[config.mk]
export PLATFORM = ihp-sg13g2
export DESIGN_NAME = gon_psum_writeback
export DESIGN_NICKNAME = d
export VERILOG_FILES = /design/src/rtl/gon_psum_writeback.sv
export SDC_FILE = /design/constraint.sdc
export NUM_CORES = 1
export LEC_CHECK = 0
export BUFFER_PORTS_ARGS = -buffer_cell sg13g2_buf_4
export CAP_MARGIN = 20
export CORE_MARGIN = 18
export CORE_UTILIZATION = 53
export CTS_CLUSTER_SIZE = 7
export DETAILED_ROUTE_END_ITERATION = 10
export GPL_TIMING_DRIVEN = 0
export HOLD_SLACK_MARGIN = 0.15
export PLACE_DENSITY = 0.81
export SLEW_MARGIN = 5
export SYNTH_ARGS = -nofsm -noshare
export SYNTH_HDL_FRONTEND = slang
export SYNTH_SLANG_ARGS = --single-unit
export TNS_END_PERCENT = 50
[constraint.sdc]
create_clock -name clk -period 2.8 [get_ports clk]
set_input_delay 0.42 -clock clk [delete_from_list [all_inputs] [get_ports clk]]
set_output_delay 0.42 -clock clk [all_outputs]
set_load 0.01 [all_outputs]
[src/rtl/gon_psum_writeback.sv]
// GON-to-GLB write-back stage: buffers GON words in a small FIFO and writes them to
// consecutive GLB addresses, either overwriting or accumulating into the stored psum.
`ifndef DATA_BITS
`define DATA_BITS 32
`endif

module gon_psum_writeback #(
  parameter int DATA_W     = `DATA_BITS,
  parameter int ADDR_W     = 12,
  parameter int FIFO_DEPTH = 4
) (
  input  logic              clk,
  input  logic              rst,
  input  logic              start,
  input  logic [ADDR_W-1:0] cfg_base_addr,
  input  logic [ADDR_W-1:0] cfg_count,
  input  logic              cfg_accumulate,
  input  logic              GON_valid,
  output logic              GON_ready,
  input  logic [DATA_W-1:0] GON_data,
  output logic              glb_en,
  output logic              glb_we,
  output logic [ADDR_W-1:0] glb_addr,
  output logic [DATA_W-1:0] glb_wdata,
  input  logic [DATA_W-1:0] glb_rdata,
  output logic              busy,
  output logic              done
);

  localparam int PTR_W = $clog2(FIFO_DEPTH);
  localparam logic [ADDR_W-1:0] ONE  = 1;
  localparam logic [PTR_W:0]    PONE = 1;

  typedef enum logic [2:0] {IDLE, OVW, RD, WR, FIN} state_t;

  state_t            state_q, state_d;
  logic [ADDR_W-1:0] count_q, addr_q, acc_cnt_q, wr_cnt_q;
  logic [PTR_W:0]    wr_ptr, rd_ptr;
  logic [DATA_W-1:0] fifo_mem [FIFO_DEPTH];
  logic [DATA_W-1:0] head;
  logic              fifo_empty, fifo_full, in_xfer, push, pop, last_word;

  // Psum accumulation wraps modulo 2^DATA_W; no saturation, carry-out dropped.
  function automatic logic [DATA_W-1:0] wrap_add(input logic [DATA_W-1:0] a,
                                                 input logic [DATA_W-1:0] b);
    return a + b;
  endfunction

  assign fifo_empty = (wr_ptr == rd_ptr);
  assign fifo_full  = (wr_ptr[PTR_W] != rd_ptr[PTR_W]) &&
                      (wr_ptr[PTR_W-1:0] == rd_ptr[PTR_W-1:0]);
  assign head       = fifo_mem[rd_ptr[PTR_W-1:0]];
  assign in_xfer    = (state_q == OVW) || (state_q == RD) || (state_q == WR);
  assign last_word  = (wr_cnt_q == count_q - ONE);

  // Ready depends on registered state only, never on GON_valid.
  assign GON_ready  = in_xfer && !fifo_full && (acc_cnt_q != count_q);
  assign push       = GON_valid && GON_ready;
  assign busy       = in_xfer;

  always_comb begin
    state_d   = state_q;
    glb_en    = 1'b0;
    glb_we    = 1'b0;
    glb_addr  = '0;
    glb_wdata = '0;
    pop       = 1'b0;
    done      = 1'b0;
    case (state_q)
      IDLE: begin
        if (start) begin
          if (cfg_count == '0)    state_d = FIN;
          else if (cfg_accumulate) state_d = RD;
          else                     state_d = OVW;
        end
      end
      OVW: begin
        if (!fifo_empty) begin
          glb_en    = 1'b1;
          glb_we    = 1'b1;
          glb_addr  = addr_q;
          glb_wdata = head;
          pop       = 1'b1;
          if (last_word) state_d = FIN;
        end
      end
      RD: begin
        if (!fifo_empty) begin
          glb_en   = 1'b1;
          glb_addr = addr_q;
          state_d  = WR;
        end
      end
      WR: begin
        // Head stays in the FIFO through RD so the sum uses this cycle's read data.
        glb_en    = 1'b1;
        glb_we    = 1'b1;
        glb_addr  = addr_q;
        glb_wdata = wrap_add(head, glb_rdata);
        pop       = 1'b1;
        state_d   = last_word ? FIN : RD;
      end
      FIN: begin
        done    = 1'b1;
        state_d = IDLE;
      end
      default: state_d = IDLE;
    endcase
  end

  always_ff @(posedge clk or negedge rst) begin
    if (!rst) begin
      state_q   <= IDLE;
      count_q   <= '0;
      addr_q    <= '0;
      acc_cnt_q <= '0;
      wr_cnt_q  <= '0;
      wr_ptr    <= '0;
      rd_ptr    <= '0;
    end else begin
      state_q <= state_d;
      if (state_q == IDLE && start) begin
        count_q   <= cfg_count;
        addr_q    <= cfg_base_addr;
        acc_cnt_q <= '0;
        wr_cnt_q  <= '0;
      end
      if (push) begin
        wr_ptr    <= wr_ptr + PONE;
        acc_cnt_q <= acc_cnt_q + ONE;
      end
      if (pop) begin
        rd_ptr   <= rd_ptr + PONE;
        addr_q   <= addr_q + ONE;
        wr_cnt_q <= wr_cnt_q + ONE;
      end
    end
  end

  always_ff @(posedge clk) begin
    if (push) fifo_mem[wr_ptr[PTR_W-1:0]] <= GON_data;
  end

endmodule

# --- Word level (Yosys, flattened, before mapping) ---
# Memory sizes are Yosys's and may differ from the RTL's.
# Cells that the tools add are included.
totals:
  wordCells: 65
  register_bits: 57
  ramBits: 128
  in_bits: 93
  n_memories: 1
classes:
  n_eq_ne: 13
  reduce_logical: 14
  addsub: 7
  muxes: 23
mem_list:
  columns: ["name", "words", "width", "read_ports", "rd_ports_with_merged_regs", "wr", "line_no", "source"]
  rows:
  - ["fifo_mem", 4, 32, 1, 0, 1, "39", "logic [DATA_W-1:0] fifo_mem [FIFO_DEPTH];"]
op_table:
  columns: ["op", "n"]
  rows:
  - ["$mux W12", 6]
  - ["$pmux W32 S2", 1]
  - ["$add A12 B1 Y12 const B", 3]
  - ["$add A32 B32 Y32", 1]
  - ["$mux W32", 1]
  - ["$pmux W12 S2", 1]
  - ["$mux W3", 6]
  - ["$eq A12 B12 Y1", 1]
  - ["$logic_not A12 Y1", 1]
  - ["$ne A12 B12 Y1", 1]
  - ["$pmux W3 S4", 1]
  - ["$sub A12 B1 Y12 const B", 1]
  - ["$ne A2 B2 Y1 const B", 4]
  - ["$add A3 B1 Y3 const B", 2]
  - ["$eq A3 B2 Y1 const B", 2]
  - ["$logic_and A1 B1 Y1", 5]
  - ["$mux W1", 4]
  - ["$pmux W1 S2", 2]
  - ["$reduce_and A4 Y1", 1]
  - ["$reduce_bool A2 Y1", 2]
  - ["$eq A3 B1 Y1 const B", 1]
  - ["$eq A3 B3 Y1", 1]
  - ["$eq A3 B3 Y1 const B", 1]
  - ["$logic_not A3 Y1", 1]
  - ["6 further kinds", 7]

# --- Logic depth before layout (Yosys ltp) ---
# Gate-level depths: netlist of run 1.
logic_depth:
  word_depth: 8
  depth_mapped: 19
  mapped_depth_nobuf: 15

# --- Worst setup path before layout of run 1 ---
# OpenSTA, ideal clock, no wires.
synth_path:
  path_type: "reg2out"
  from: "register rd_ptr[0]"
  to: "output port glb_wdata[31]"
  arrival_ns: 2.382
  path_slack_ns: -0.002
  stages_incl_launch_ff: 19
  t_required_ns: 2.380
  cell_sequence: "dfrbpq_1 buf_8 buf_16 mux4_1 xnor2_1 nor4_2 nor3_1 or4_1 a221oi_1 buf_4 a221oi_1 nor4_2 nor4_1 nor3_2 a21oi_2 nor2_2 o21ai_1 xnor2_1 o21ai_1"
synth_between:
  elab_chain_cells: 3
  word_cells_on_any_way: 5
  cone_classes: "1 x add/sub; 1 x eq/ne; 2 x mux; 1 x memory"
synth_lines:
  columns: ["item", "line_no", "source"]
  rows:
  - ["start, declared", "38", "logic [PTR_W:0] wr_ptr, rd_ptr;"]
  - ["start signal, assigned", "133", "rd_ptr <= rd_ptr + PONE;"]
  - ["$mem_v2 Z4 W32 / $eq A3 B3 Y1 (equally long branches)", null, null]
  - ["$add A32 B32 Y32 / $mux W32 (equally long branches)", "46, 78", null]
  - ["$pmux W32 S2 *", "69", "case (state_q)"]
  - ["end, declared", "24", "output logic [DATA_W-1:0] glb_wdata,"]
# Mark *: on every way between the ends. The rest lies on a longest branch, timed or not.

# --- Worst setup path in the final report of run 1 ---
# Same ends and word-level chain as after synthesis.

==> metrics.md, run 1 <==
| Metric | Value |
|---|---|
| Via count | 9,027 |
| Core area | 36,000 um2 |
| Remaining antenna violation count | 0 |
| Row count | 50 |
| Largest delay share family, worst path | simple AND/OR/NAND/NOR gates |
| Initial DRC Count | 638 |
| MaxCap Viol Count | 0 |
| Root Buffer | buf_8 |
| Initial Util | 53.7% |
| Layout cell share with drive strength beyond 1 | 19.5% |
| Max-fanout violation count | 1 |
| Max stage delay on crit path | 280 ps |
| Achievable Freq | 274 MHz |
| Yosys cell types | 37 |
| N_taps | 0 |
| Startpoint Class | flop |
| CP required | 2380 ps |
| GRT Total Usage | 10.7% |
| Die area | 51,500 um2 |
| Syn Std Cell Area | 19,300 um2 |
| Vias per cell | 6.05 |
| Critical path class | reg2out |
| Remaining DRCs | 0 |
| Crit-path slowest cell | mux4_1 |
| Die height | 227 um |
| Final setup viols | 23 |
| Initial antenna violation count | 0 |
| H-Tree Depth | 5 |
| Largest net degree at the start of global routing | 17 |
| Clock transition at path regs | 30 ps |
| Clock latency on the worst-skew pair | 370 ps |
| Synthesized flop and latch total | 185 |
| Synthesis-to-finish area growth | 32.0% |
| Area contributors post-synth | dfrbpq_1 47%, mux2_1 14%, mux4_1 6.3%, o21ai_1 5.0%, xnor2_1 4.4% |
| Worst reg-to-reg setup slack | 190 ps |
| Die Wd | 227 um |
| Max VDD drop | 11.8 mV |
| Io pins | 142 |
| Fillcell total | 1,521 |
| PD cells | 624 nW/um2 |
| Final Skew | 7.72 ps |
| CTS sink count | 185 |
| Cell Chain, Critical Path | buf_8 -> buf_8 -> buf_16 -> mux4_1 -> nand3_1 -> a21oi_2 -> nor3_1 -> or4_1 -> a221oi_1 -> buf_4 -> a221oi_1 -> nor4_2 -> buf_2 -> nor4_2 -> nor3_2 -> buf_8 -> a21oi_2 -> nor2_2 -> o21ai_1 -> xnor2_1 -> o21ai_1 -> buf_4 |
| DR WL/cell | 27.9 um |
| Clock period minus final worst setup slack | 3650 ps |
| Final Worst Setup Slack | -847 ps |
| Pre-CTS WS | -1300 ps |
| Post-synth top area cell | dfrbpq_1 |
| CTS tree | built |
| Slew headroom | 82.1% |
| Overflow after GRT | 0 |
| HP Class | in2reg |
| Final Slew Violations | 0 |
| Final net count | 1,580 |
| Post-route setup TNS | -10,840 ps |
| Most used cell, CP | buf_8 |
| Status | finished, violations left |
| Arr. time, crit path | 3230 ps |
| Syn_area_per_cell | 18.8 um2 |
| Iteration count of the initial detailed-routing pass | 5 |
| CP Buf/Inv Count | 7 |
| RSZ-0062 raised after global routing | yes |
| Total routed wirelength | 41,700 um |
| Peak fanout along the critical path | 8 |
| TritonCTS Buffers | 49 |
| Vias in the first global route | 9,180 |
| Final hold violation count | 0 |
| Slew @ Worst Pin | 450 ps |
| Syn Inst Count | 1,030 |
| Port Buffer Count | 138 |
| Leak | 0.882 uW |
| Seq/Total Area, Yosys | 46.9% |
| Detailed placer's ending HPWL | 29,900 um |
| RePlAce Congestion | 0.527 |
| Failing checks | fanout limit, setup timing |
| First-pass GRT wire length | 64,300 um |
| Synth top area share | 46.9% |
| CTS max path bufs | 3 |
| Hold_buf cts | 0 |
| Yosys warns | 1 |
| CP Capture Type | primary output |
| Inserted Diodes | 0 |
| Final Cycle Share | 130% |
worst paths after layout:
kind / end / cells past startpoint / start
setup reg to reg: fifo_mem[2][16] / 20 / rd_ptr[0]
max in group asynchronous: count_q[8] / 4 / rst
hold / removal: count_q[10] / 3 / cfg_count[10]
min in group asynchronous: acc_cnt_q[9] / 2 / rst
hold reg to reg: wr_ptr[2] / 1 / wr_ptr[2]
setup / recovery: glb_wdata[31] / 22 / rd_ptr[0]
per-layer routing:
layer	track usage, %	wire length [um]
Metal2	28.4	22600
Metal3	15.5	17100
Metal5	0	0
Metal4	0.545	2010
metrics by stage:
stage / hold slack [ps] / cell area (um2) / util (%) / instances / power, uW
final: 209 / 25500 / 70.8 / 1492 / 15900
after global routing: 184 / 25500 / 70.8 / 1492 / 16700
after CTS: 194 / 25300 / 70.2 / 1494 / 15500
after detailed placement: 283 / 22600 / 62.8 / 1344 / 12100
after global placement: 279 / 22300 / 61.8 / 1295 / 11800
after floorplan: 268 / 20300 / - / 1157 / 10000
cells in the mapped netlist:
cell,count
nor3_1,22
a221oi_1,11
nand3b_1,3
and3_1,6
nor2_2,1
mux2_1,144
buf_16,1
nand3_1,28
nand2b_1,11
a21oi_2,2
a21o_1,12
or3_1,4
buf_4,2
nand4_1,3
nor3_2,2
nor4_1,11
o21ai_1,106
xor2_1,36
or4_1,1
nand2_1,87
tiehi,1
mux4_1,32
buf_2,5
xnor2_1,58
nor4_2,3
and4_1,2
and3_2,2
or2_1,6
buf_1,63
dfrbpq_1,185
a22oi_1,10
nor2_1,52
a21oi_1,37
inv_1,37
and2_1,31
buf_8,2
nor2b_1,11
worst min-delay path: stages:
cell	delay, ps
buf_4	60
nand2_1	30
o21ai_1	40
cell families after synthesis:
| family | synth area share [%] |
|---|---|
| other | 0.0375 |
| flip-flops | 46.9 |
| XOR/XNOR | 7.06 |
| buffers and inverters | 4.27 |
| multiplexers | 19.8 |
| AND/OR/NAND/NOR | 12.9 |
| AO/OA/AOI/OAI | 9.04 |
state kept, by name, indices dropped and copies added (netlist names):
signal,flops
addr_q,12
rd_ptr,3
wr_cnt_q,12
wr_ptr,3
count_q,12
state_q,3
fifo_mem,128
acc_cnt_q,12
layout by cell type, fill, tap and decap left out, drive strengths merged, types with 6 or more instances in the layout:
master	Yosys	layout
nand2b	11	11
and2	31	31
xnor2	58	58
and3	8	8
mux4	32	32
or2	6	6
tiehi	1	128
xor2	36	36
a21oi	39	39
nand3	28	28
buf	73	401
nor2	53	53
a21o	12	12
a221oi	11	11
nand2	87	87
nor4	14	14
nor3	24	24
dfrbpq	185	185
nor2b	11	11
inv	37	44
o21ai	106	106
a22oi	10	10
mux2	144	144
report_power, final:
part	switching, uW	internal [uW]
Combinational	3560	4190
Sequential	445	5190
Clock	839	1700
Total	4840	11100
layout make-up:
cell class / count / area, um2 / area share, %
Clock inverter: 7 / 38.1 / 0.149
Timing Repair Buffer: 283 / 3440 / 13.5
Clock buffer: 49 / 1500 / 5.90
Sequential cell: 185 / 9060 / 35.5
Inverter: 37 / 207 / 0.811
Multi-Input combinational cell: 734 / 9610 / 37.7
Buffer: 69 / 724 / 2.84
Tie cell: 128 / 929 / 3.64
repair_timing:
| item | 4_1_cts | 5_1_grt |
|---|---|---|
| setup endpoints to repair | 217 | 114 |
| gates resized for setup | 83 | 39 |
| setup buffers | 98 | 21 |
| pin swaps | 48 | 32 |
Note: power is estimated with default switching activity, not from simulation.
==> run 2: changes to the inputs <==
Settings changed: CORE_UTILIZATION 53 to 30, PLACE_DENSITY 0.81 to 0.52.
==> run 2 against run 1 <==
  * The flow still finishes with violations (fanout limit, setup timing)
  * Sequential share of layout area up 0.17 points
  * Register-to-register slack better by 50 ps
  * Global-route usage down 4.0 points
  * Final cell count down 1.8%
  * Worst setup slack worse by 200 ps
  * Worst hold slack better by 5.8 ps
  * Wire length up 3.0%
==> metrics.md, run 2 (same netlist as run 1, synthesis figures left out) <==
| Metric | Value |
|---|---|
| Achievable Freq | 260 MHz |
| Remaining DRCs | 0 |
| Port Buffer Count | 138 |
| Status | finished, violations left |
| R2R depth | 17 |
| Detailed placer's ending HPWL | 32,600 um |
| Io pins | 142 |
| Initial DRC Count | 351 |
| Post-Layout Cell Count | 1,465 |
| Clock transition at path regs | 30 ps |
| GRT Total Usage | 6.73% |
| Cell Chain, Critical Path | buf_16 -> buf_16 -> buf_16 -> mux4_1 -> buf_2 -> xnor2_1 -> nor3_2 -> and2_1 -> a221oi_1 -> buf_2 -> a221oi_1 -> buf_4 -> a221oi_1 -> nor4_2 -> buf_2 -> nor4_2 -> nor3_2 -> buf_8 -> a21oi_2 -> nor2_2 -> o21ai_1 -> xnor2_1 -> o21ai_1 -> buf_4 |
| Initial antenna violation count | 0 |
| Slew @ Worst Pin | 491 ps |
| Metal4 Use GR | 0.0307% |
| DP Cell Count | 1,344 |
| Layout cell share with drive strength beyond 1 | 19.5% |
| Leak | 2.55 uW |
| Max VDD drop | 5.00 mV |
| H-Tree Depth | 5 |
| CP Capture Type | primary output |
| HP Class | in2reg |
| Layout Utilization | 40.2% |
| Die area | 84,000 um2 |
| Hold_buf cts | 0 |
| Remaining antenna violation count | 0 |
| Overflow after GRT | 0 |
| RePlAce Congestion | 0.526 |
| Vias in the first global route | 8,877 |
| Inserted Diodes | 0 |
| Crit-path slowest cell | dfrbpq_2 |
| Total power | 15,700 uW |
| Clock latency on the worst-skew pair | 380 ps |
| Total routed wirelength | 42,900 um |
| TritonCTS Buffers | 49 |
| Final hold violation count | 0 |
| Core area | 63,200 um2 |
| Final Slew Violations | 0 |
| Final Cycle Share | 137% |
| Slew headroom | 80.4% |
| Worst reg-to-reg setup slack | 240 ps |
| Pre-CTS WS | -1560 ps |
| Vias per cell | 5.72 |
| Clock period minus final worst setup slack | 3850 ps |
| MaxCap Viol Count | 0 |
| FF-to-FF Start | rd_ptr[0] |
| Final net count | 1,553 |
| Critical path class | reg2out |
| Synthesis-to-finish area growth | 31.3% |
| Post-route setup TNS | -10,760 ps |
| Final setup viols | 23 |
| RSZ-0062 raised after global routing | yes |
| Max-fanout violation count | 1 |
| DR WL/cell | 29.3 um |
| Top Usage Layer GRT | Metal2 |
| Largest net degree at the start of global routing | 17 |
| First-pass GRT wire length | 65,100 um |
| Final Skew | 11.4 ps |
| Die height | 290 um |
| Most frequent cells in the layout | 183 x dfrbpq_1, 144 x mux2_1, 141 x buf_4 |
| Initial Util | 30.6% |
| N_taps | 0 |
| Max reg flops | 128 |
| Via count | 8,375 |
| PD cells | 619 nW/um2 |
| Failing checks | fanout limit, setup timing |
| Iteration count of the initial detailed-routing pass | 4 |
| GR Util Metal3 | 11.4% |
| Arr. time, crit path | 3430 ps |
| GR Layer Usage Metal2 | 16.0% |
| Most common cell after layout, fill and taps aside | dfrbpq_1 |
| Row count | 66 |
| Worst Setup EP | glb_wdata[31] |
| CTS max path bufs | 3 |
| CP required | 2380 ps |
| Final Worst Setup Slack | -1050 ps |
| Peak fanout along the critical path | 6 |
| Die Wd | 290 um |
| CTS sink count | 185 |
| Startpoint Class | flop |
| CTS tree | built |
| Critical R2R Capture | fifo_mem[1][17] |
| Crit path from | rd_ptr[0] |
| Max stage delay on crit path | 230 ps |
| Root Buffer | buf_8 |
run 2: cell count changes in the layout (fill, tap and decap cells not counted), moves of 4 or more:
cell   delta
buf_8     +4
buf_4     -5
buf_2     -5
buf_1    -23
run 2: worst min path at each step:
stage                       end  slack, ps  cells after the start        startpoint
floorplan             rd_ptr[2]        270                      1         rd_ptr[2]
global placement      rd_ptr[2]        280                      1         rd_ptr[2]
detailed placement    rd_ptr[2]        290                      1         rd_ptr[2]
CTS                 count_q[10]        180                      3     cfg_count[10]
global route          addr_q[3]        190                      3  cfg_base_addr[3]
finish              count_q[10]        210                      3     cfg_count[10]
run 2: report_power, final:
part,switching (uW),internal (uW),total (uW)
Clock,884,1700,2590
Combinational,3410,4110,7520
Sequential,418,5190,5610
Total,4710,11000,15700
run 2: layout make-up:
| class | instances | area [um2] |
|---|---|---|
| clock buffers | 49 | 1500 |
| plain buffers | 68 | 726 |
| clock inverters | 7 | 38.1 |
| repair buffers | 257 | 3340 |
| inverters | 37 | 203 |
| fillers | 3852 | 37800 |
| tie cells | 128 | 929 |
| flip-flops and latches | 185 | 9070 |
| multi-input cells | 734 | 9590 |
run 2: worst max-delay path: cells and delay by family (launching register included):
family	cells	cell delay (ps)
AO/OA/AOI/OAI	6	740
multiplexers	1	230
XOR/XNOR	2	270
AND/OR/NAND/NOR	6	580
flip-flops	1	230
buffers and inverters	9	990
run 2: repair_timing:
action	in CTS	in global routing
setup buffers	80	20
endpoints found under the hold margin	0	0
pin swaps	25	34
resized for setup	80	43
setup endpoints to repair	219	88
run 2: metrics by stage:
step / hold WS [ps] / area, um2
2_1_floorplan: 268 / 20300
6_report: 215 / 25400
4_1_cts: 183 / 25200
3_5_place_dp: 286 / 22600
3_3_place_gp: 278 / 22300
5_1_grt: 193 / 25400
run 2: routing by layer:
metal   vias to the layer above  wire length, um
Metal1                     4529                -
Metal2                     3763            22300
Metal3                       83            20100
Metal4                        0              487
Metal5                        -                0
==> run 3: changes to the inputs <==
Settings changed: BUFFER_PORTS_ARGS -buffer_cell sg13g2_buf_4 to default, CTS_CLUSTER_SIZE 7 to default, DONT_BUFFER_PORTS from default to 1, PLACE_DENSITY 0.52 to 0.49.
==> run 3 against run 2 <==
  * The flow still finishes with violations (fanout limit, setup timing)
  * Clock skew decreased by 4.0 ps
  * Critical path depth up 9
  * Clock-buffer cell count unchanged
==> metrics.md, run 3 (same netlist as run 1, synthesis figures left out) <==
| Metric | Value |
|---|---|
| CP Capture Type | primary output |
| Port Buffer Count | 0 |
| Final Slew Violations | 0 |
| GRT Total Usage | 6.77% |
| CTS sink count | 185 |
| Fin Hold WS | 153 ps |
| First-pass GRT wire length | 64,400 um |
| Die height | 290 um |
| Clock period minus final worst setup slack | 3670 ps |
| Initial DRC Count | 401 |
| Overflow after GRT | 0 |
| Layout Utilization | 38.8% |
| Row count | 66 |
| Vias in the first global route | 8,543 |
| Slew headroom | 82.3% |
| Final Worst Setup Slack | -870 ps |
| TritonCTS Buffers | 49 |
| Clock transition at path regs | 30 ps |
| Core area | 63,200 um2 |
| HP Class | in2async |
| Max-fanout violation count | 2 |
| CTS max path bufs | 3 |
| Layout cell share with drive strength beyond 1 | 11.2% |
| Die area | 84,000 um2 |
| Synthesis-to-finish area growth | 26.8% |
| Worst reg-to-reg setup slack | 240 ps |
| H-Tree Depth | 5 |
| Critical path class | reg2out |
| Post-route setup TNS | -9620 ps |
| Final hold violation count | 0 |
| Total routed wirelength | 44,300 um |
| Io pins | 142 |
| Largest net degree at the start of global routing | 48 |
| Initial Util | 30.6% |
| Final setup viols | 22 |
| Peak fanout along the critical path | 7 |
| Max reg flops | 128 |
| Achievable Freq | 272 MHz |
| Remaining DRCs | 0 |
| Most common cell after layout, fill and taps aside | dfrbpq_1 |
| Startpoint Class | flop |
| Crit-path slowest cell | mux4_1 |
| DR WL/cell | 31.2 um |
| Detailed placer's ending HPWL | 31,600 um |
| Arr. time, crit path | 3250 ps |
| RePlAce Congestion | 0.538 |
| Most frequent cells in the layout | 184 x dfrbpq_1, 155 x buf_1, 144 x mux2_1 |
| Root Buffer | buf_8 |
| CTS tree | built |
| RSZ-0062 raised after global routing | yes |
| Clock latency on the worst-skew pair | 380 ps |
| Vias per cell | 5.91 |
| Most used cell, CP | buf_1 |
| Final Skew | 7.33 ps |
| CP required | 2380 ps |
| Inserted Diodes | 0 |
| Max stage delay on crit path | 270 ps |
| Status | finished, violations left |
| Remaining antenna violation count | 0 |
| Via count | 8,400 |
| Final Cycle Share | 131% |
| Failing checks | fanout limit, setup timing |
| Final net count | 1,510 |
| Die Wd | 290 um |
| Iteration count of the initial detailed-routing pass | 5 |
| N_taps | 0 |
| Slew @ Worst Pin | 445 ps |
| MaxCap Viol Count | 0 |
| Initial antenna violation count | 0 |
## run 3: worst paths after layout
check	startpoint	to	cells after the start
worst max-delay path	rd_ptr[0]	glb_wdata[12]	33
worst min-delay path	rst	wr_cnt_q[7]	0
worst max register to register	rd_ptr[1]	fifo_mem[2][27]	19
worst min register to register	rd_ptr[2]	rd_ptr[2]	1
max in group asynchronous	rst	addr_q[4]	2
min in group clk	cfg_base_addr[6]	addr_q[6]	2
## run 3: metal layers
layer | vias to the layer above | track usage [%] | wire [um]
Metal1 | 4435 | - | -
Metal2 | 3802 | 15.9 | 22200
Metal3 | 160 | 11.5 | 21000
Metal4 | 3 | 0.112 | 1110
Metal5 | - | 0 | 8
## run 3: cell type report
cell class | instances | area [um2]
clock buffers | 49 | 1500
inverters | 37 | 207
clock inverters | 7 | 38.1
flip-flops and latches | 185 | 9060
repair buffers | 214 | 2540
tie cells | 128 | 929
fillers | 3889 | 38700
multi-input cells | 734 | 9610
plain buffers | 68 | 617
## run 3: critical path: cells and delay by family, from the launching register on
kind / cells / cell delay, ps
buf+inv: 29 / 1960
mux: 1 / 270
flops: 1 / 220
compound gates: 1 / 170
xor+xnor: 2 / 240
## run 3: stage by stage
| stage | instances | setup WS (ps) | cell area, um2 |
|---|---|---|---|
| 2_1_floorplan | 1157 | 29.3 | 20300 |
| 3_3_place_gp | 1157 | -649 | 20300 |
| 3_5_place_dp | 1196 | -1440 | 20500 |
| 4_1_cts | 1389 | -976 | 23900 |
| 5_1_grt | 1422 | -1120 | 24500 |
| 6_report | 1422 | -870 | 24500 |
## run 3: what timing repair did
action / CTS / global route
endpoints found under the setup margin: 219 / 77
setup buffers: 101 / 39
gates resized for setup: 94 / 35
hold buffers: 40 / 23
gates cloned: 0 / 0
hold endpoints to repair: 103 / 45
pin swaps: 50 / 46
Power of run 3 is not shown: default switching activity piles up to over one toggle a cycle in this logic, so the estimate is an artifact.
